--- src/rtl/multicycle_control_pkg.sv ---
// Shared encodings for the multi-cycle RV32I-subset controller: opcodes, ALU codes,
// mux selects, FSM states and instruction classes. TRAP exists only with MULTICYCLE_ILLEGAL_TRAP_EN.
package rv_ctrl_pkg;

    localparam logic [6:0] OP_R      = 7'b0110011;
    localparam logic [6:0] OP_I      = 7'b0010011;
    localparam logic [6:0] OP_LUI    = 7'b0110111;
    localparam logic [6:0] OP_LOAD   = 7'b0000011;
    localparam logic [6:0] OP_STORE  = 7'b0100011;
    localparam logic [6:0] OP_BRANCH = 7'b1100011;
    localparam logic [6:0] OP_JAL    = 7'b1101111;

    localparam logic [3:0] ALU_AND  = 4'b0000;
    localparam logic [3:0] ALU_OR   = 4'b0001;
    localparam logic [3:0] ALU_ADD  = 4'b0010;
    localparam logic [3:0] ALU_XOR  = 4'b0011;
    localparam logic [3:0] ALU_SLL  = 4'b0100;
    localparam logic [3:0] ALU_SRL  = 4'b0101;
    localparam logic [3:0] ALU_SRA  = 4'b1101;
    localparam logic [3:0] ALU_SUB  = 4'b0110;
    localparam logic [3:0] ALU_SLT  = 4'b0111;
    localparam logic [3:0] ALU_SLTU = 4'b1000;

    localparam logic [1:0] SRC_A_PC     = 2'b00;
    localparam logic [1:0] SRC_A_RS1    = 2'b01;
    localparam logic [1:0] SRC_A_ZERO   = 2'b10;
    localparam logic [1:0] SRC_A_OLD_PC = 2'b11;

    localparam logic [1:0] SRC_B_RS2  = 2'b00;
    localparam logic [1:0] SRC_B_IMM  = 2'b01;
    localparam logic [1:0] SRC_B_FOUR = 2'b10;

    localparam logic [1:0] WB_ALUOUT = 2'b00;
    localparam logic [1:0] WB_MDR    = 2'b01;
    localparam logic [1:0] WB_PC     = 2'b10;

    typedef enum logic [2:0] {
        ST_FETCH  = 3'b000,
        ST_DECODE = 3'b001,
        ST_EXEC   = 3'b010,
        ST_MEM    = 3'b011,
        ST_WB     = 3'b100
`ifdef MULTICYCLE_ILLEGAL_TRAP_EN
        , ST_TRAP = 3'b111
`endif
    } state_e;

    typedef enum logic [2:0] {
        CL_R, CL_I, CL_LUI, CL_LOAD, CL_STORE, CL_BRANCH, CL_JAL, CL_BAD
    } instr_class_e;

    function automatic instr_class_e classify(input logic [6:0] opcode);
        case (opcode)
            OP_R:      return CL_R;
            OP_I:      return CL_I;
            OP_LUI:    return CL_LUI;
            OP_LOAD:   return CL_LOAD;
            OP_STORE:  return CL_STORE;
            OP_BRANCH: return CL_BRANCH;
            OP_JAL:    return CL_JAL;
            default:   return CL_BAD;
        endcase
    endfunction

endpackage

--- src/rtl/multicycle_control_alu_decode.sv ---
// Combinational ALU-control decode: instruction class plus funct3/funct7 to a 4-bit
// alu_ctl code and a legality flag for the instruction as a whole.
module alu_decode
    import rv_ctrl_pkg::*;
(
    input  logic [2:0] cls,
    input  logic [2:0] funct3,
    input  logic [6:0] funct7,
    output logic [3:0] alu_ctl,
    output logic       legal
);

    // The immediate form never subtracts; funct7[5] only selects SRA over SRL there.
    function automatic logic [3:0] funct3_op(input logic [2:0] f3, input logic alt, input logic is_reg);
        case (f3)
            3'b000:  return (alt && is_reg) ? ALU_SUB : ALU_ADD;
            3'b001:  return ALU_SLL;
            3'b010:  return ALU_SLT;
            3'b011:  return ALU_SLTU;
            3'b100:  return ALU_XOR;
            3'b101:  return alt ? ALU_SRA : ALU_SRL;
            3'b110:  return ALU_OR;
            default: return ALU_AND;
        endcase
    endfunction

    // NOTE: every output gets a default before the case so no path can infer a latch.
    always_comb begin
        alu_ctl = ALU_ADD;
        legal   = 1'b1;
        case (cls)
            CL_R: begin
                alu_ctl = funct3_op(funct3, funct7[5], 1'b1);
                legal   = (funct7 == 7'b0000000) ||
                          ((funct7 == 7'b0100000) && ((funct3 == 3'b000) || (funct3 == 3'b101)));
            end
            CL_I: begin
                alu_ctl = funct3_op(funct3, funct7[5], 1'b0);
            end
            CL_BRANCH: begin
                alu_ctl = ALU_SUB;
                legal   = (funct3[2:1] == 2'b00);
            end
            CL_LUI, CL_LOAD, CL_STORE, CL_JAL: begin
                alu_ctl = ALU_ADD;
            end
            default: begin
                legal = 1'b0;
            end
        endcase
    end

endmodule

--- src/rtl/multicycle_control.sv ---
// Multi-cycle FETCH/DECODE/EXEC/MEM/WB controller with retired-instruction counter.
// Define MULTICYCLE_ILLEGAL_TRAP_EN to trap on illegal instructions; otherwise they act as NOPs.
module multicycle_control
    import rv_ctrl_pkg::*;
#(
    parameter int INSTRET_W = 32,
    parameter int ALU_CTL_W = 4
) (
    input  logic                 clk,
    input  logic                 rst_n,
    input  logic [31:0]          instr,
    input  logic                 mem_ready,
    input  logic                 zero,
    output logic                 mem_req,
    output logic                 mem_we,
    output logic                 ir_write,
    output logic                 pc_en,
    output logic                 pc_src,
    output logic [1:0]           alu_src_a,
    output logic [1:0]           alu_src_b,
    output logic [ALU_CTL_W-1:0] alu_ctl,
    output logic                 reg_write,
    output logic [1:0]           wb_sel,
    output logic                 illegal_instr,
    output logic [2:0]           state,
    output logic [INSTRET_W-1:0] instret
);

    state_e                 state_q, state_d;
    logic [INSTRET_W-1:0]   instret_q, instret_d;
    instr_class_e           instr_cls;
    logic [3:0]             dec_alu_ctl;
    logic                   dec_legal;
    logic [3:0]             alu_ctl4;
    logic                   retire;
    logic                   unused_instr_bits;

    assign instr_cls         = classify(instr[6:0]);
    assign unused_instr_bits = ^{instr[24:15], instr[11:7]};

    alu_decode u_alu_decode (
        .cls     (instr_cls),
        .funct3  (instr[14:12]),
        .funct7  (instr[31:25]),
        .alu_ctl (dec_alu_ctl),
        .legal   (dec_legal)
    );

    // Reset gates every strobe combinationally so an aborted instruction emits nothing.
    always_comb begin
        state_d       = state_q;
        retire        = 1'b0;
        mem_req       = 1'b0;
        mem_we        = 1'b0;
        ir_write      = 1'b0;
        pc_en         = 1'b0;
        pc_src        = 1'b0;
        alu_src_a     = SRC_A_PC;
        alu_src_b     = SRC_B_RS2;
        alu_ctl4      = ALU_AND;
        reg_write     = 1'b0;
        wb_sel        = WB_ALUOUT;
        illegal_instr = 1'b0;
        if (rst_n) begin
            case (state_q)
                ST_FETCH: begin
                    mem_req = 1'b1;
                    if (mem_ready) begin
                        ir_write  = 1'b1;
                        pc_en     = 1'b1;
                        alu_src_a = SRC_A_PC;
                        alu_src_b = SRC_B_FOUR;
                        alu_ctl4  = ALU_ADD;
                        state_d   = ST_DECODE;
                    end
                end
                ST_DECODE: begin
                    alu_src_a = SRC_A_OLD_PC;
                    alu_src_b = SRC_B_IMM;
                    alu_ctl4  = ALU_ADD;
                    if (dec_legal) begin
                        state_d = ST_EXEC;
                    end else begin
`ifdef MULTICYCLE_ILLEGAL_TRAP_EN
                        state_d = ST_TRAP;
`else
                        state_d = ST_FETCH;
`endif
                    end
                end
                ST_EXEC: begin
                    case (instr_cls)
                        CL_R: begin
                            alu_src_a = SRC_A_RS1;
                            alu_src_b = SRC_B_RS2;
                            alu_ctl4  = dec_alu_ctl;
                            state_d   = ST_WB;
                        end
                        CL_I: begin
                            alu_src_a = SRC_A_RS1;
                            alu_src_b = SRC_B_IMM;
                            alu_ctl4  = dec_alu_ctl;
                            state_d   = ST_WB;
                        end
                        CL_LUI: begin
                            alu_src_a = SRC_A_ZERO;
                            alu_src_b = SRC_B_IMM;
                            alu_ctl4  = ALU_ADD;
                            state_d   = ST_WB;
                        end
                        CL_LOAD, CL_STORE: begin
                            alu_src_a = SRC_A_RS1;
                            alu_src_b = SRC_B_IMM;
                            alu_ctl4  = ALU_ADD;
                            state_d   = ST_MEM;
                        end
                        CL_BRANCH: begin
                            // BEQ takes on zero, BNE on not-zero; funct3[0] flips the sense.
                            alu_src_a = SRC_A_RS1;
                            alu_src_b = SRC_B_RS2;
                            alu_ctl4  = ALU_SUB;
                            pc_src    = 1'b1;
                            pc_en     = zero ^ instr[12];
                            retire    = 1'b1;
                            state_d   = ST_FETCH;
                        end
                        CL_JAL: begin
                            pc_en     = 1'b1;
                            pc_src    = 1'b1;
                            reg_write = 1'b1;
                            wb_sel    = WB_PC;
                            retire    = 1'b1;
                            state_d   = ST_FETCH;
                        end
                        default: begin
                            state_d = ST_FETCH;
                        end
                    endcase
                end
                ST_MEM: begin
                    mem_req = 1'b1;
                    mem_we  = (instr_cls == CL_STORE);
                    if (mem_ready) begin
                        if (instr_cls == CL_STORE) begin
                            retire  = 1'b1;
                            state_d = ST_FETCH;
                        end else begin
                            state_d = ST_WB;
                        end
                    end
                end
                ST_WB: begin
                    reg_write = 1'b1;
                    wb_sel    = (instr_cls == CL_LOAD) ? WB_MDR : WB_ALUOUT;
                    retire    = 1'b1;
                    state_d   = ST_FETCH;
                end
`ifdef MULTICYCLE_ILLEGAL_TRAP_EN
                ST_TRAP: begin
                    illegal_instr = 1'b1;
                end
`endif
                default: begin
                    state_d = ST_FETCH;
                end
            endcase
        end
        instret_d = retire ? instret_q + INSTRET_W'(1) : instret_q;
    end

    // NOTE: state registers use non-blocking assignments so all flops update together at the edge.
    always_ff @(posedge clk) begin
        if (!rst_n) begin
            state_q   <= ST_FETCH;
            instret_q <= '0;
        end else begin
            state_q   <= state_d;
            instret_q <= instret_d;
        end
    end

    always_comb begin
        alu_ctl      = '0;
        alu_ctl[3:0] = alu_ctl4;
    end

    assign state   = state_q;
    assign instret = instret_q;

endmodule

--- config.mk ---
export PLATFORM = ihp-sg13g2
export DESIGN_NAME = multicycle_control
export DESIGN_NICKNAME = d
export VERILOG_FILES = /design/src/rtl/multicycle_control_pkg.sv /design/src/rtl/multicycle_control_alu_decode.sv /design/src/rtl/multicycle_control.sv
export SDC_FILE = /design/constraint.sdc
export NUM_CORES = 1
export LEC_CHECK = 0
export ABC_AREA = 1
export BUFFER_PORTS_ARGS = -buffer_cell sg13g2_buf_1
export CAP_MARGIN = 20
export CORE_ASPECT_RATIO = 0.8
export CORE_MARGIN = 24
export CORE_UTILIZATION = 35
export CTS_CLUSTER_DIAMETER = 150
export CTS_CLUSTER_SIZE = 7
export DETAILED_ROUTE_END_ITERATION = 16
export PLACE_DENSITY_LB_ADDON = 0.08
export SLEW_MARGIN = 20
export SYNTH_ARGS = -nofsm -noshare
export SYNTH_HDL_FRONTEND = slang
export SYNTH_SLANG_ARGS = --single-unit
--- constraint.sdc ---
create_clock -name clk -period 1.5 [get_ports clk]
set_input_delay 0.3 -clock clk [delete_from_list [all_inputs] [get_ports clk]]
set_output_delay 0.3 -clock clk [all_outputs]
set_load 0.05 [all_outputs]
# Word-level counts from Yosys, hierarchy flattened
# Index checks and enable logic that the tools add are counted.
# totals
ff_bits	35
inputBits	36
elab_cells	96
# op_classes
n_addsub	1
eq_ne	26
n_mux	48
n_bitwise	1
reduce_logical	18
# op_table
operator	n
4-bit case mux with 7 select lines	2
32-bit by 1-bit adder with 32-bit output (second input constant)	1
7-bit by 6-bit == test with 1-bit output (second input constant)	4
4-bit case mux with 3 select lines	2
3-bit == test (second input constant)	7
3-bit case mux with 7 select lines	1
3-bit by 2-bit == test with 1-bit output (second input constant)	6
1-bit 2-to-1 mux	18
7-bit == test (second input constant)	2
2-bit 2-to-1 mux	7
3-bit 2-to-1 mux	4
2-bit case mux with 2 select lines	3
3-bit case mux with 4 select lines	1
5-bit OR reduction	2
3-bit by 1-bit == test with 1-bit output (second input constant)	3
3-bit zero test	3
4-bit 2-to-1 mux	2
4-bit case mux with 2 select lines	1
2-bit OR reduction	4
7-bit by 2-bit == test with 1-bit output (second input constant)	1
7-bit by 5-bit == test with 1-bit output (second input constant)	1
7-bit zero test	1
1-bit case mux with 2 select lines	3
1-bit case mux with 3 select lines	2
10 further kinds	13

# Longest topological paths before layout
# depth
ltp_word	7
mapped_depth	15
mapped_depth_nobuf	15

# Hierarchy
# From an unflattened synthesis, not the netlist that was laid out.
# hier_totals
cells_unflattened	297
hier_area_um2	3931.7
# modules_own_cells
module	n_inst	cells_each	area_each_um2
multicycle_control	1	261	3641.4
alu_decode	1	36	290.3

# Worst setup path after synthesis
# No wires, ideal clock.
# synth_timing
path_type	flip-flop to flip-flop
from	register state_q[1], in the netlist state[1]
to	register instret_q[31], in the netlist instret[31]
setup_ns	0.120
arrival_ns	1.697
required_ns	1.380
path_slack_ns	-0.317
stages_incl_launch_ff	15
period_less_slack_ns	1.817
path_cell_list	dfrbpq_1 > inv_1 > nor3_2 > nand2_2 > nor2_2 > nor3_2 > nand2_2 > nand3_1 > nand2b_2 > nand2b_2 > nor2_2 > nand3_1 > nand2b_2 > nand2_2 > nor2_1
# synth_via
elab_chain_cells	3
# synth_rtl
item	line	text
start: declaration	multicycle_control.sv:29	state_e state_q, state_d;
start signal: assignment	multicycle_control.sv:177	state_q <= state_d;
3-bit == test or 3-bit by 2-bit == test with 1-bit output (tied branches)	multicycle_control.sv:65	case (state_q)
1-bit case mux with 3 select lines *	multicycle_control.sv:65	
1-bit 2-to-1 mux *	multicycle_control.sv:64	if (rst_n) begin
end signal: assignment	multicycle_control.sv:178	instret_q <= instret_d;
end: declaration	multicycle_control.sv:30	logic [INSTRET_W-1:0] instret_q, instret_d;
# Every way passes the cells marked *; elsewhere a longest branch is shown, timed or not.
# A chain may end at the register's enable or synchronous reset.

# Worst setup path after layout
# layout_timing
from	input port instr[2]
to	output port alu_ctl[2]
# layout_via
elab_chain_cells	7
# layout_rtl
item	line	text
start: declaration	multicycle_control.sv:11	input logic [31:0] instr,
7-bit == test (tied with other cells)	multicycle_control_pkg.sv:53	case (opcode)
3-bit case mux with 7 select lines *	multicycle_control_pkg.sv:53	
3-bit by 1-bit == test with 1-bit output (tied with other cells)	n/a	
4-bit case mux with 2 select lines (tied with other cells)	multicycle_control_alu_decode.sv:31	case (cls)
4-bit case mux with 3 select lines *	multicycle_control.sv:92	case (instr_cls)
4-bit case mux with 3 select lines *	multicycle_control.sv:65	
4-bit 2-to-1 mux *	multicycle_control.sv:64	
end: declaration	multicycle_control.sv:21	output logic [ALU_CTL_W-1:0] alu_ctl,
# Marks and branches as above.

==> run_results.csv <==
group,metric,value,unit
timing,fanout_violations,0,
yosys,synth.most_common_cell,"inv_1",
clocking,cts_sinks,35,
yosys,synth-main-ff-cell,"dfrbpq_1",
yosys,syn_inst,290,
power_and_ir_drop,pwr-share-clk,25.0,%
layout,nNetsFinal,534,
grt,first_global_vias,2388,
route,remaining_drc_errors,0,
timing,fin_ws,-0.0376,ns
layout,final_cells,503,
power_and_ir_drop,power.density,317,nW/um^2
worst_setup_path,path_class,"input pin to output pin",
clocking,clkSlewWorstSetupHoldPaths,0.04,ns
route,num_vias,2376,
clocking,cts_hold_buffers,0,
floorplan,core,10600,sq um
yosys,syn_area,3860,sq um
route,via_per_inst,4.72,
worst_setup_path,arrival,1.24,ns
placed_design,hpwl,7800,microns
yosys,synth.avg_cell_area,13.3,sq um
worst_setup_path,cp.required,1.20,ns
route,wl_per_cell,19.6,microns
power_and_ir_drop,power_frac_comb,8.3,%
floorplan,ios,88,
timing,maxSlewHeadroom,89.9,%
timing,clock_skew,0.00568,ns
grt,antenna_found_initial,0,
yosys,ys_top_cells_by_area,"dfrbpq_1 44%, nor2_1 8.3%, nand2_1 7.0%, inv_1 6.6%, nor3_1 6.4%",
power_and_ir_drop,power_switching_share,17.2,%
yosys,synth_seq_cells,35,
yosys,synth_top_cell_by_area,"dfrbpq_1",
power_and_ir_drop,cellInternalPower,1.57,mW
yosys,synth_cell_types,27,
floorplan,start_util,36.3,%
timing,hold_violations,0,
placed_design,io_buffers,71,
timing,tightest_slew,0.254,ns
grt,grt_pass1_wl,14700,microns
worst_setup_path,cp_max_fo,4,
floorplan,die_area,23500,sq um
power_and_ir_drop,pwr-share-seq,66.7,%
layout,fin_util,56.3,%
yosys,yosys-top-cells-count,"47 x inv_1, 44 x nor2_1, 37 x nand2_1",
clocking,cts_made_buffers,9,
clocking,clock-root-buffer,"buf_4",
placed_design,place_inst,467,
worst_setup_path,cp-start-kind,"input pin",
timing,finalSetupViolCount,3,
power_and_ir_drop,p_sw,326,uW
placed_design,gp_congestion,0.548,
layout,area_growth,55.0,%
timing,clock.fmax,650,MHz
route,drtPass1Iterations,4,
clocking,cts_tree,"done",
floorplan,die-height,142,microns
grt,gr-total-overflow,0,
timing,slew_viol_final,0,
route,wl,9860,microns
yosys,synth_top_cell_area_share,44.5,%
outcome,status,"finished with violations",
floorplan,die_w,165,microns
layout,fill_cells,645,
grt,grt_usage,5.66,%
floorplan,nWellTaps,0,
power_and_ir_drop,peakVddDrop,0.00412,V
job,drv_cap,0,
layout,diodes,0,
min_path,hold_path_class,"input pin to flop",
timing,post-route-min-period,1.54,ns
clocking,htree_num_levels,3,
grt,grt_max_degree,9,
clocking,insertion_delay,0.22,ns
yosys,ys_warn_count,1,
yosys,yosysSeqAreaShare,44.5,%
worst_setup_path,crit_path_end_kind,"output pin",
route,drt_iter0_markers,189,
timing,finalCritPeriodShare,103,%
outcome,violations,"setup timing",
timing,rsz0062_at_grt,"yes",
clocking,clockBufferDepth,2,
floorplan,placementRows,24,
route,postRouteAntennaNets,0,
layout,drive_above_1_share,24.7,%
power_and_ir_drop,p_leak,317,nW
-- through the flow --
stage / hold slack [ns] / power (mW) / setup slack (ns) / TNS, ns / area [sq um]
floorplan: 0.403 / 1.35 / -0.190 / -1.65 / 4150
CTS: 0.259 / 1.89 / -0.0251 / -0.0648 / 5690
global route: 0.257 / 1.97 / -0.169 / -1.95 / 5980
finish: 0.272 / 1.89 / -0.0376 / -0.0781 / 5980
detailed placement: 0.290 / 1.41 / -0.229 / -3.44 / 5400
global placement: 0.288 / 1.41 / -0.199 / -3.07 / 5400
-- flip-flops by register name (all words and copies together), names as in the netlist --
| signal | count |
|---|---|
| state | 3 |
| instret | 32 |
-- what timing repair did --
| action | 4_1_cts | 5_1_grt |
|---|---|---|
| gates resized for setup | 14 | 50 |
| gates cloned | 0 | 0 |
| setup endpoints to repair | 9 | 34 |
| pin swaps | 12 | 20 |
| setup buffers | 10 | 16 |
-- critical path: stages --
cell and delay (ns):
buf_1 0.06, nor2_2 0.08, nand3_1 0.11, buf_2 0.12, inv_2 0.05, nand2_2 0.06
nor2_2 0.08, o21ai_1 0.07, a22oi_1 0.08, o21ai_1 0.10, buf_8 0.11
-- placed cells by master, fill, tap and decap left out, drive strengths merged --
cell type  count
nand2b         5
and3           1
nor4           2
tielo          1
a221oi         3
a22oi          2
inv           56
nor2b          9
dfrbpq        35
nand3         17
buf          180
a21oi         12
nand4         10
nand2         42
nor3          35
o21ai          5
tiehi         35
nor2          52
xor2           1
-- per-layer routing --
metal / vias to the layer above / global-route usage, % / routed length [microns]
Metal5: - / 0 / 0
Metal2: 994 / 13.2 / 5230
Metal1: 1347 / - / -
Metal3: 35 / 9.77 / 4460
Metal4: 0 / 0 / 173
-- cells by family after synthesis --
group	after synthesis	share of synthesized area, %
compound gates	22	5.69
buf+inv	57	9.03
other cells	2	0.376
flops	35	44.5
simple gates	173	40.1
xor+xnor	1	0.376
-- power groups by stage --
| stage | registers, mW | logic [mW] | clock network, mW |
|---|---|---|---|
| 2_1_floorplan | 1.28 | 0.0716 | 0 |
| 6_report | 1.26 | 0.158 | 0.473 |
| 5_1_grt | 1.26 | 0.173 | 0.540 |
| 3_3_place_gp | 1.28 | 0.134 | 0 |
| 4_1_cts | 1.26 | 0.140 | 0.492 |
| 3_5_place_dp | 1.28 | 0.135 | 0 |
-- final timing paths --
path | from | to | slack (ns) | cells after the start
max | instr[2] | alu_ctl[2] | -0.04 | 11
min reg2reg | instret[30] | instret[30] | 0.30 | 2
min | mem_ready | state[2] | 0.27 | 3
max reg2reg | state[1] | instret[23] | -0.02 | 13
-- layout make-up --
class                   instances  area, sq um  share of cell area [%]
clock buffers                  11          145                    2.43
tie cells                      36          261                    4.37
multi-input cells             196         1960                    32.7
clock inverters                 5         27.2                   0.455
flip-flops and latches         35         1720                    28.8
inverters                      51          314                    5.25
repair buffers                169         1550                    26.0
Note: power is estimated with default switching activity, not from simulation.
